`src/rtl/sbuf_pkg.sv`:
```
// Shared state encoding and parameter defaults for the sbuf run sequencer.
// Latency/backpressure: none, declarations only.
package sbuf_pkg;

    localparam int SBUF_LEN_W    = 8;
    localparam int SBUF_ADR_W    = 9;
    localparam int SBUF_WDOG_MAX = 255;

    typedef enum logic [1:0] {
        ST_IDLE  = 2'd0,
        ST_START = 2'd1,
        ST_RUN   = 2'd2,
        ST_DONE  = 2'd3
    } sbuf_state_e;

endpackage

```
`src/rtl/sbuf_seq_if.sv`:
```
// Command, array-write and sbuf read-port signals of the run sequencer.
// Latency/backpressure: none, wiring only; slave is the sequencer side.
interface sbuf_seq_if
    import sbuf_pkg::*;
#(
    parameter int LEN_W = SBUF_LEN_W,
    parameter int ADR_W = SBUF_ADR_W
);
    logic [LEN_W-1:0] cmd_len;
    logic             cmd_go;
    logic             cmd_abort;
    logic             cmd_busy;
    logic             cmd_done;
    logic             cmd_aborted;
    logic             arr_valid;
    logic             start;
    logic [LEN_W-1:0] run_cntr;
    logic             sw;
    logic             finish;
    logic             cpu_rreq;
    logic             drn_rreq;
    logic [ADR_W-1:0] cpu_radr;
    logic [ADR_W-1:0] drn_radr;
    logic             cpu_rgnt;
    logic             drn_rgnt;
    logic             cpu_rvalid;
    logic             drn_rvalid;
    logic [ADR_W-1:0] sbus_radr;

    modport slave (
        input  cmd_len, cmd_go, cmd_abort, arr_valid, finish,
        input  cpu_rreq, drn_rreq, cpu_radr, drn_radr,
        output cmd_busy, cmd_done, cmd_aborted, start, run_cntr, sw,
        output cpu_rgnt, drn_rgnt, cpu_rvalid, drn_rvalid, sbus_radr
    );

    modport master (
        output cmd_len, cmd_go, cmd_abort, arr_valid, finish,
        output cpu_rreq, drn_rreq, cpu_radr, drn_radr,
        input  cmd_busy, cmd_done, cmd_aborted, start, run_cntr, sw,
        input  cpu_rgnt, drn_rgnt, cpu_rvalid, drn_rvalid, sbus_radr
    );

endinterface

```
`src/rtl/sbuf_rd_arb.sv`:
```
// Two-requester round-robin arbiter for the single sbuf read port (CPU vs drain).
// Latency: grant/address same cycle, rvalid one cycle later; loser simply retries.
module sbuf_rd_arb
    import sbuf_pkg::*;
#(
    parameter int ADR_W = SBUF_ADR_W
) (
    input  logic             clk,
    input  logic             rst_n,
    input  logic             cpu_rreq,
    input  logic [ADR_W-1:0] cpu_radr,
    input  logic             drn_rreq,
    input  logic [ADR_W-1:0] drn_radr,
    output logic             cpu_rgnt,
    output logic             drn_rgnt,
    output logic             cpu_rvalid,
    output logic             drn_rvalid,
    output logic [ADR_W-1:0] sbus_radr
);

    logic last_drn_q, last_drn_d;
    logic cpu_rvalid_q, cpu_rvalid_d;
    logic drn_rvalid_q, drn_rvalid_d;

    always_comb begin
        cpu_rgnt     = cpu_rreq & (~drn_rreq | last_drn_q);
        drn_rgnt     = drn_rreq & ~cpu_rgnt;
        sbus_radr    = '0;
        last_drn_d   = last_drn_q;
        cpu_rvalid_d = cpu_rgnt;
        drn_rvalid_d = drn_rgnt;
        if (cpu_rgnt) begin
            sbus_radr  = cpu_radr;
            last_drn_d = 1'b0;
        end else if (drn_rgnt) begin
            sbus_radr  = drn_radr;
            last_drn_d = 1'b1;
        end
    end

    // Pointer starts at drain so the CPU takes the first tie.
    always_ff @(posedge clk or negedge rst_n) begin
        if (!rst_n) begin
            last_drn_q   <= 1'b1;
            cpu_rvalid_q <= 1'b0;
            drn_rvalid_q <= 1'b0;
        end else begin
            last_drn_q   <= last_drn_d;
            cpu_rvalid_q <= cpu_rvalid_d;
            drn_rvalid_q <= drn_rvalid_d;
        end
    end

    assign cpu_rvalid = cpu_rvalid_q;
    assign drn_rvalid = drn_rvalid_q;

endmodule

```
`src/rtl/sbuf_seq.sv`:
```
// sbuf run sequencer (start/run_cntr/sw until finish) plus read-port arbiter; SBUF_SEQ_WDOG_EN adds an idle watchdog.
// Latency: start at go+1, sw combinational on arr_valid, done at finish+1; no backpressure, abort wins.
module sbuf_seq
    import sbuf_pkg::*;
#(
    parameter int LEN_W = SBUF_LEN_W,
    parameter int ADR_W = SBUF_ADR_W
`ifdef SBUF_SEQ_WDOG_EN
    , parameter int WDOG_MAX = SBUF_WDOG_MAX
`endif
) (
    input  logic       clk,
    input  logic       rst_n,
    sbuf_seq_if.slave  bus
`ifdef SBUF_SEQ_WDOG_EN
    , output logic     wdog_err
`endif
);

    sbuf_state_e      state_q, state_d;
    logic [LEN_W-1:0] run_cntr_q, run_cntr_d;
    logic             aborted_q, aborted_d;
    logic             abort_any;
    logic             sw_c;

`ifdef SBUF_SEQ_WDOG_EN
    localparam int WD_W = $clog2(WDOG_MAX + 1);

    logic [WD_W-1:0] wd_cnt_q, wd_cnt_d;
    logic            wdog_err_q, wdog_err_d;
    logic            wd_hit;
    logic            go_acc;

    assign go_acc = (state_q == ST_IDLE) & bus.cmd_go;

    // Fires on the WDOG_MAX-th consecutive idle RUN cycle, counting the current one.
    always_comb begin
        wd_cnt_d   = '0;
        wd_hit     = 1'b0;
        wdog_err_d = wdog_err_q;
        if (state_q == ST_RUN && !bus.arr_valid) begin
            wd_hit   = (wd_cnt_q == WD_W'(WDOG_MAX - 1));
            wd_cnt_d = wd_hit ? '0 : wd_cnt_q + 1'b1;
        end
        if (go_acc) begin
            wdog_err_d = 1'b0;
        end else if (wd_hit) begin
            wdog_err_d = 1'b1;
        end
    end

    always_ff @(posedge clk or negedge rst_n) begin
        if (!rst_n) begin
            wd_cnt_q   <= '0;
            wdog_err_q <= 1'b0;
        end else begin
            wd_cnt_q   <= wd_cnt_d;
            wdog_err_q <= wdog_err_d;
        end
    end

    assign abort_any = bus.cmd_abort | wd_hit;
    assign wdog_err  = wdog_err_q;
`else
    assign abort_any = bus.cmd_abort;
`endif

    always_comb begin
        state_d    = state_q;
        run_cntr_d = run_cntr_q;
        aborted_d  = 1'b0;
        sw_c       = 1'b0;
        case (state_q)
            ST_IDLE: begin
                if (bus.cmd_go) begin
                    run_cntr_d = bus.cmd_len;
                    state_d    = ST_START;
                end
            end
            ST_START: state_d = ST_RUN;
            ST_RUN: begin
                sw_c = bus.arr_valid & ~abort_any;
                if (sw_c && bus.finish) begin
                    state_d = ST_DONE;
                end
            end
            ST_DONE: state_d = ST_IDLE;
            default: state_d = ST_IDLE;
        endcase
        // The sbuf counter is left stale on abort; the next start reloads it.
        if (state_q != ST_IDLE && abort_any) begin
            state_d   = ST_IDLE;
            aborted_d = 1'b1;
        end
    end

    always_ff @(posedge clk or negedge rst_n) begin
        if (!rst_n) begin
            state_q    <= ST_IDLE;
            run_cntr_q <= '0;
            aborted_q  <= 1'b0;
        end else begin
            state_q    <= state_d;
            run_cntr_q <= run_cntr_d;
            aborted_q  <= aborted_d;
        end
    end

    assign bus.cmd_busy    = (state_q != ST_IDLE);
    assign bus.start       = (state_q == ST_START);
    assign bus.cmd_done    = (state_q == ST_DONE);
    assign bus.cmd_aborted = aborted_q;
    assign bus.run_cntr    = run_cntr_q;
    assign bus.sw          = sw_c;

    sbuf_rd_arb #(.ADR_W(ADR_W)) u_rd_arb (
        .clk        (clk),
        .rst_n      (rst_n),
        .cpu_rreq   (bus.cpu_rreq),
        .cpu_radr   (bus.cpu_radr),
        .drn_rreq   (bus.drn_rreq),
        .drn_radr   (bus.drn_radr),
        .cpu_rgnt   (bus.cpu_rgnt),
        .drn_rgnt   (bus.drn_rgnt),
        .cpu_rvalid (bus.cpu_rvalid),
        .drn_rvalid (bus.drn_rvalid),
        .sbus_radr  (bus.sbus_radr)
    );

endmodule

```
`src/flat_wrapper.sv`:
```
// flat-port wrapper written by rule: the top's interface ports become plain ports
module sbuf_seq_flat import sbuf_pkg::*;
#(
    parameter int LEN_W = SBUF_LEN_W,
    parameter int ADR_W = SBUF_ADR_W

)
  (clk, rst_n, bus_cmd_len, bus_cmd_go, bus_cmd_abort, bus_arr_valid, bus_finish, bus_cpu_rreq, bus_drn_rreq, bus_cpu_radr, bus_drn_radr, bus_cmd_busy, bus_cmd_done, bus_cmd_aborted, bus_start, bus_run_cntr, bus_sw, bus_cpu_rgnt, bus_drn_rgnt, bus_cpu_rvalid, bus_drn_rvalid, bus_sbus_radr);
  sbuf_seq_if #(.LEN_W(LEN_W), .ADR_W(ADR_W)) bus_i ();
  input  logic clk;
  input  logic rst_n;
  input wire logic [$bits(bus_i.cmd_len)-1:0] bus_cmd_len;
  input wire logic [$bits(bus_i.cmd_go)-1:0] bus_cmd_go;
  input wire logic [$bits(bus_i.cmd_abort)-1:0] bus_cmd_abort;
  input wire logic [$bits(bus_i.arr_valid)-1:0] bus_arr_valid;
  input wire logic [$bits(bus_i.finish)-1:0] bus_finish;
  input wire logic [$bits(bus_i.cpu_rreq)-1:0] bus_cpu_rreq;
  input wire logic [$bits(bus_i.drn_rreq)-1:0] bus_drn_rreq;
  input wire logic [$bits(bus_i.cpu_radr)-1:0] bus_cpu_radr;
  input wire logic [$bits(bus_i.drn_radr)-1:0] bus_drn_radr;
  output wire logic [$bits(bus_i.cmd_busy)-1:0] bus_cmd_busy;
  output wire logic [$bits(bus_i.cmd_done)-1:0] bus_cmd_done;
  output wire logic [$bits(bus_i.cmd_aborted)-1:0] bus_cmd_aborted;
  output wire logic [$bits(bus_i.start)-1:0] bus_start;
  output wire logic [$bits(bus_i.run_cntr)-1:0] bus_run_cntr;
  output wire logic [$bits(bus_i.sw)-1:0] bus_sw;
  output wire logic [$bits(bus_i.cpu_rgnt)-1:0] bus_cpu_rgnt;
  output wire logic [$bits(bus_i.drn_rgnt)-1:0] bus_drn_rgnt;
  output wire logic [$bits(bus_i.cpu_rvalid)-1:0] bus_cpu_rvalid;
  output wire logic [$bits(bus_i.drn_rvalid)-1:0] bus_drn_rvalid;
  output wire logic [$bits(bus_i.sbus_radr)-1:0] bus_sbus_radr;
  assign bus_i.cmd_len = bus_cmd_len;
  assign bus_i.cmd_go = bus_cmd_go;
  assign bus_i.cmd_abort = bus_cmd_abort;
  assign bus_i.arr_valid = bus_arr_valid;
  assign bus_i.finish = bus_finish;
  assign bus_i.cpu_rreq = bus_cpu_rreq;
  assign bus_i.drn_rreq = bus_drn_rreq;
  assign bus_i.cpu_radr = bus_cpu_radr;
  assign bus_i.drn_radr = bus_drn_radr;
  assign bus_cmd_busy = bus_i.cmd_busy;
  assign bus_cmd_done = bus_i.cmd_done;
  assign bus_cmd_aborted = bus_i.cmd_aborted;
  assign bus_start = bus_i.start;
  assign bus_run_cntr = bus_i.run_cntr;
  assign bus_sw = bus_i.sw;
  assign bus_cpu_rgnt = bus_i.cpu_rgnt;
  assign bus_drn_rgnt = bus_i.drn_rgnt;
  assign bus_cpu_rvalid = bus_i.cpu_rvalid;
  assign bus_drn_rvalid = bus_i.drn_rvalid;
  assign bus_sbus_radr = bus_i.sbus_radr;
  sbuf_seq #(.LEN_W(LEN_W), .ADR_W(ADR_W)) u_core (.clk(clk), .rst_n(rst_n), .bus(bus_i));
endmodule
```
`config.mk`:
```
export PLATFORM = ihp-sg13g2
export DESIGN_NAME = sbuf_seq_flat
export DESIGN_NICKNAME = d
export VERILOG_FILES = /design/src/rtl/sbuf_pkg.sv /design/src/rtl/sbuf_seq_if.sv /design/src/rtl/sbuf_rd_arb.sv /design/src/rtl/sbuf_seq.sv /design/src/flat_wrapper.sv
export SDC_FILE = /design/constraint.sdc
export NUM_CORES = 1
export LEC_CHECK = 0
export ABC_AREA = 1
export BUFFER_PORTS_ARGS = -buffer_cell sg13g2_buf_4
export CAP_MARGIN = 5
export CORE_AREA = 20 20 83 86
export CTS_CLUSTER_DIAMETER = 60
export CTS_CLUSTER_SIZE = 7
export DETAILED_ROUTE_END_ITERATION = 16
export DIE_AREA = 0 0 103 106
export GPL_TIMING_DRIVEN = 0
export PLACE_DENSITY = 0.66
export SYNTH_ARGS = -nofsm -noshare
export SYNTH_HDL_FRONTEND = slang
export SYNTH_SLANG_ARGS = --single-unit
```
`constraint.sdc`:
```
create_clock -name clk -period 0.8 [get_ports clk]
set_input_delay 0.08 -clock clk [delete_from_list [all_inputs] [get_ports clk]]
set_output_delay 0.08 -clock clk [all_outputs]
set_load 0.02 [all_outputs]
```
Word-level counts from Yosys, hierarchy flattened
Index checks and enable logic that the tools add are counted.
{ "word_totals": {"ff_bits": 14, "in_bits": 34, "out_inout_bits": 26, "word_cells": 35} }
{ "op_classes": {"eq_ne": 5, "muxes": 10, "bitwise_logic": 7, "reduce_logical": 7} }
{ "op_table": {"columns": ["cell", "count"], "rows": [
  ["$mux W9", 2],
  ["$pmux W2 S4", 1],
  ["$mux W2", 3],
  ["$eq A2 B2 Y1 const B", 2],
  ["$mux W1", 4],
  ["$reduce_and A2 Y1", 2],
  ["$reduce_bool A2 Y1", 2],
  ["$and A1 B1 Y1", 3],
  ["$ne A3 B1 Y1 const B", 1],
  ["$ne A3 B2 Y1 const B", 1],
  ["$not A1 Y1", 3],
  ["$eq A2 B1 Y1 const B", 1],
  ["$logic_and A1 B1 Y1", 2],
  ["$logic_not A2 Y1", 1],
  ["$or A1 B1 Y1", 1]
]} }

Logic depth before layout (Yosys ltp)
{ "logic_depth": {"word_depth": 7, "ltp_mapped": 5, "mapped_depth_nobuf": 5} }

By module
A second synthesis with hierarchy kept.
{ "hier_totals": {"hier_cells": 90, "area_unflattened_um2": 1291.9} }
{ "modules_own_cells": {"columns": ["mod", "n_inst", "cells_each", "area_each_um2", "seq_area_each_um2"], "rows": [
  ["sbuf_seq", 1, 52, 852.8, 538.9],
  ["sbuf_rd_arb", 1, 38, 439.1, 147.0]
]} }

Least setup slack after synthesis
No wires, ideal clock.
{ "synth_timing": {"path_type": "register to register", "start": "reg u_core.state_q[0]", "end": "reg u_core.run_cntr_q[0] (netlist: u_core.bus.run_cntr[0])", "setup_ns": 0.126, "arrival_time_ns": 0.569, "required_time_ns": 0.674, "path_slack_ns": 0.104, "stages_incl_launch_ff": 5, "path_buffers": 1, "synth_period_minus_slack_ns": 0.696, "cell_sequence": "dfrbpq_1 > nor2_2 > nand2_2 > buf_8 > o21ai_1"} }
{ "synth_between": {"elab_chain_cells": 2} }
{ "synth_lines": {"columns": ["item", "line", "source"], "rows": [
  ["start, declared", "sbuf_seq.sv:20", "sbuf_state_e state_q, state_d;"],
  ["start signal, assigned", "sbuf_seq.sv:103", "state_q <= state_d;"],
  ["$logic_not A2 Y1", "sbuf_seq.sv:73", "case (state_q)"],
  ["$reduce_and A2 Y1 (no source line)", null, null],
  ["end signal, assigned", "sbuf_seq.sv:104", "run_cntr_q <= run_cntr_d;"],
  ["end, declared", "sbuf_seq.sv:21", "logic [LEN_W-1:0] run_cntr_q, run_cntr_d;"]
]} }
Every way passes these cells.
A chain may end at the register's enable or synchronous reset.

Worst setup path after layout
{ "layout_timing": {"start": "reg u_core.u_rd_arb.last_drn_q", "end": "out bus_sbus_radr[6]"} }
{ "layout_between": {"elab_chain_cells": 6} }
{ "layout_lines": {"columns": ["item", "line", "source"], "rows": [
  ["start, declared", "sbuf_rd_arb.sv:21", "logic last_drn_q, last_drn_d;"],
  ["start signal, assigned", "sbuf_rd_arb.sv:48", "last_drn_q <= last_drn_d;"],
  ["$or A1 B1 Y1 *", "sbuf_rd_arb.sv:26", "cpu_rgnt = cpu_rreq & (~drn_rreq | last_drn_q);"],
  ["$and A1 B1 Y1 *", "sbuf_rd_arb.sv:26", null],
  ["$not A1 Y1", "sbuf_rd_arb.sv:27", "drn_rgnt = drn_rreq & ~cpu_rgnt;"],
  ["$and A1 B1 Y1", "sbuf_rd_arb.sv:27", null],
  ["$mux W9", "sbuf_rd_arb.sv:35", "end else if (drn_rgnt) begin"],
  ["$mux W9 *", "sbuf_rd_arb.sv:32", "if (cpu_rgnt) begin"],
  ["end, declared", "flat_wrapper.sv:31", "output wire logic [$bits(bus_i.sbus_radr)-1:0] bus_sbus_radr;"]
]} }
Every way passes the cells marked *; elsewhere a longest branch is shown, timed or not.

==> impl_metrics.ini <==
[clocking]
cts-htree-levels = 1
cts-root-to-sink-buffers = 2
cts_made_buffers = 3
tritoncts = built
cts-root-buf = sg13g2_buf_2
clk_latency_ns = 0.17
count_of_hold_buffers_inserted_by_post_cts_repair = 0
clock-sinks = 14
clkSlewWorstSetupHoldPaths_ns = 0.08

[floorplan]
die-area_mm2 = 0.0109
core-area_mm2 = 0.00377
ioPinCount = 60
start_util = 0.341
die_x_um = 103
n_taps = 0
std_cell_rows = 16
floorplan.die.height_um = 106

[detailed_routing]
routed-wl-metal4_um = 0
drtPass1Iterations = 3
antenna_violating_nets_post_route = 0
wl_per_cell_um = 24.8
wl_metal2_um = 2040
detailedRoute.firstIterationViolations = 29
drcViolationCount = 0
metal3WireLength_um = 2030
num_vias = 777
detailed_route_wl_um = 4060
post_dr_vias_cell = 4.74

[outcome]
failed_checks = setup timing
status = finished with violations

[worst_setup_path]
cp_cell_instances = inv_1 -> a21oi_2 -> buf_8 -> nand2_2 -> nand2_2 -> buf_8
critical_path_arrival_ns = 0.82
timing.critical_path.to_type = output pin
critPathBufInv = 3
worst_r2r_startpoint = u_core.state_q[1]
r2r_cells = 5
slowest_delay_ns = 0.22
critical_path.top_delay_family = buffers and inverters
rrSetupSlack_ns = -0.01
crit_path_max_fanout = 8
critical_path_class = flop to output pin
cp.required_ns = 0.72
regToRegEndpoint = u_core.bus.run_cntr[4]
critPathLaunchType = flop
cp_slowest_cell = sg13g2_dfrbpq_2

[sta]
worst_pin_slew_ns = 0.234
timing.final.ws_setup_ns = -0.101
finalMaxSlewViolations = 0
grt_setup_unrepaired = yes
setup_viol = 17
max_fanout_violation_count = 0
finalWorstPathRequiredPeriod_ns = 0.901
worst_hold_slack_ns = 0.0476
timing.final.hold_violations = 0
clock.fmax_mhz = 1110
final_min_period_over_clock_period = 1.13
worst_slew_margin_rel = 0.907
fin_skew_ns = 0.00226

[final_layout]
layout.cells.most_common_list = sg13g2_buf_4, sg13g2_nand2_2, sg13g2_inv_1
fin_util = 0.662
share_of_final_layout_standard_cells_stronger_than_drive_strength_1 = 0.622
final_non_filler_cells = 164
diodes = 0
fin_nets = 200
p_r_area_growth_vs_syn_pct = 94.2
final_common_cell = sg13g2_buf_4

[global_routing]
globalRouteOverflowTotal = 0
grt_use_metal3 = 0.0895
global_route.peak_usage_layer = Metal2
grt_antenna_before_repair = 0
global_route.usage.total = 0.0538
grt_util_metal2 = 0.132
grt_pass1_vias = 871
pin_count_of_the_biggest_net_entering_global_routing = 9
gr-usage-metal4 = 0
grt_first_pass_wirelength_um = 6320

[place]
dp_hpwl_um = 3380
port_buffers = 59
place_inst = 155
place.gp.congestion = 0.588

[synth]
gate_count_of_the_mapped_netlist = 91
post_synthesis_sequential_area_ratio = 0.533
synth_fp_nets = 125
synth_area_mm2 = 0.00129
synth_cell_type_count = 17
ys_seq_elements = 14
ys.warnings.count = 1
post_synth.cell_area_avg_um2 = 14.1

[pwr]
power_per_cell_area_mw_per_mm2 = 1110
vdd_ir_drop_max_mv = 13.5
p_leak_nw = 107

[min_path]
holdCritPathClass = input pin to flop
worst_hold_path.num_cells = 2
min-delay-start = bus_cmd_abort
hold_end = u_core.state_q[1]

[flow_run]
max_cap_viol_count = 0
cell usage after synthesis:
cell	count	area, um^2
sg13g2_a21oi_1	1	9.07
sg13g2_inv_1	15	81.6
sg13g2_nand2b_1	1	9.07
sg13g2_nor2b_1	2	18.1
sg13g2_nand2_2	1	10.9
sg13g2_buf_2	1	9.07
sg13g2_a21oi_2	1	14.5
sg13g2_buf_8	1	23.6
sg13g2_nand3_1	1	9.07
sg13g2_and3_1	1	12.7
sg13g2_o21ai_1	8	72.6
sg13g2_nor3_1	1	9.07
sg13g2_nor2_2	1	10.9
sg13g2_nor2_1	3	21.8
sg13g2_a21o_1	1	12.7
sg13g2_nand2_1	38	276
sg13g2_dfrbpq_1	14	686
final cells by class:
cell class,instances,area [um^2]
inverters,15,81.6
multi-input cells,60,586
flip-flops and latches,14,688
repair buffers,70,1080
fillers,191,1280
plain buffers,2,32.7
clock buffers,3,27.2
per-stage QoR:
step	TNS, ns	setup slack (ns)	instance area [um^2]	total power [mW]
after floorplan	0	0.104	1290	1.86
after global placement	0	0.0108	2140	2.42
after detailed placement	-1.33	-0.159	2180	2.45
after CTS	-0.952	-0.0903	2480	2.78
after global routing	-2.12	-0.162	2500	2.90
final	-0.974	-0.101	2500	2.76
worst max-delay path by stage:
stage / startpoint / end / slack [ns] / cells after the start
floorplan: u_core.state_q[0] / u_core.bus.run_cntr[0] / 0.10 / 4
global placement: u_core.state_q[0] / u_core.bus.run_cntr[5] / 0.01 / 4
detailed placement: u_core.state_q[0] / u_core.bus.run_cntr[2] / -0.16 / 5
CTS: u_core.u_rd_arb.last_drn_q / bus_sbus_radr[3] / -0.09 / 6
global route: u_core.u_rd_arb.last_drn_q / bus_sbus_radr[6] / -0.16 / 6
finish: u_core.u_rd_arb.last_drn_q / bus_sbus_radr[6] / -0.10 / 6
what timing repair did:
item                                   CTS  global route
endpoints found under the hold margin    0             0
gates resized for setup                 47             1
setup buffers                            6             0
pin swaps                                4             1
setup endpoints to repair               18            20
state kept, by name, indices dropped and copies added (netlist names):
signal,flops
u_core.bus.run_cntr,8
u_core.state_q,2
u_core.bus.cmd_aborted,1
u_core.u_rd_arb.cpu_rvalid,1
u_core.u_rd_arb.drn_rvalid,1
u_core.u_rd_arb.last_drn_q,1
metal layers:
layer,part of all wire,vias up
Metal2,0.50,341
Metal4,0,0
Metal1,-,436
Metal3,0.50,0
Metal5,0,-
logic make-up after synthesis:
| kind of cell | share of synthesized area |
|---|---|
| simple gates | 0.293 |
| buf+inv | 0.0889 |
| flops | 0.533 |
| compound gates | 0.0846 |
power by group:
part	internal [mW]	switching, mW
Clock	0.0757	0.134
Combinational	0.621	0.552
Sequential	1.29	0.0940
Total	1.98	0.780
Power figures use the tool's default switching activity.
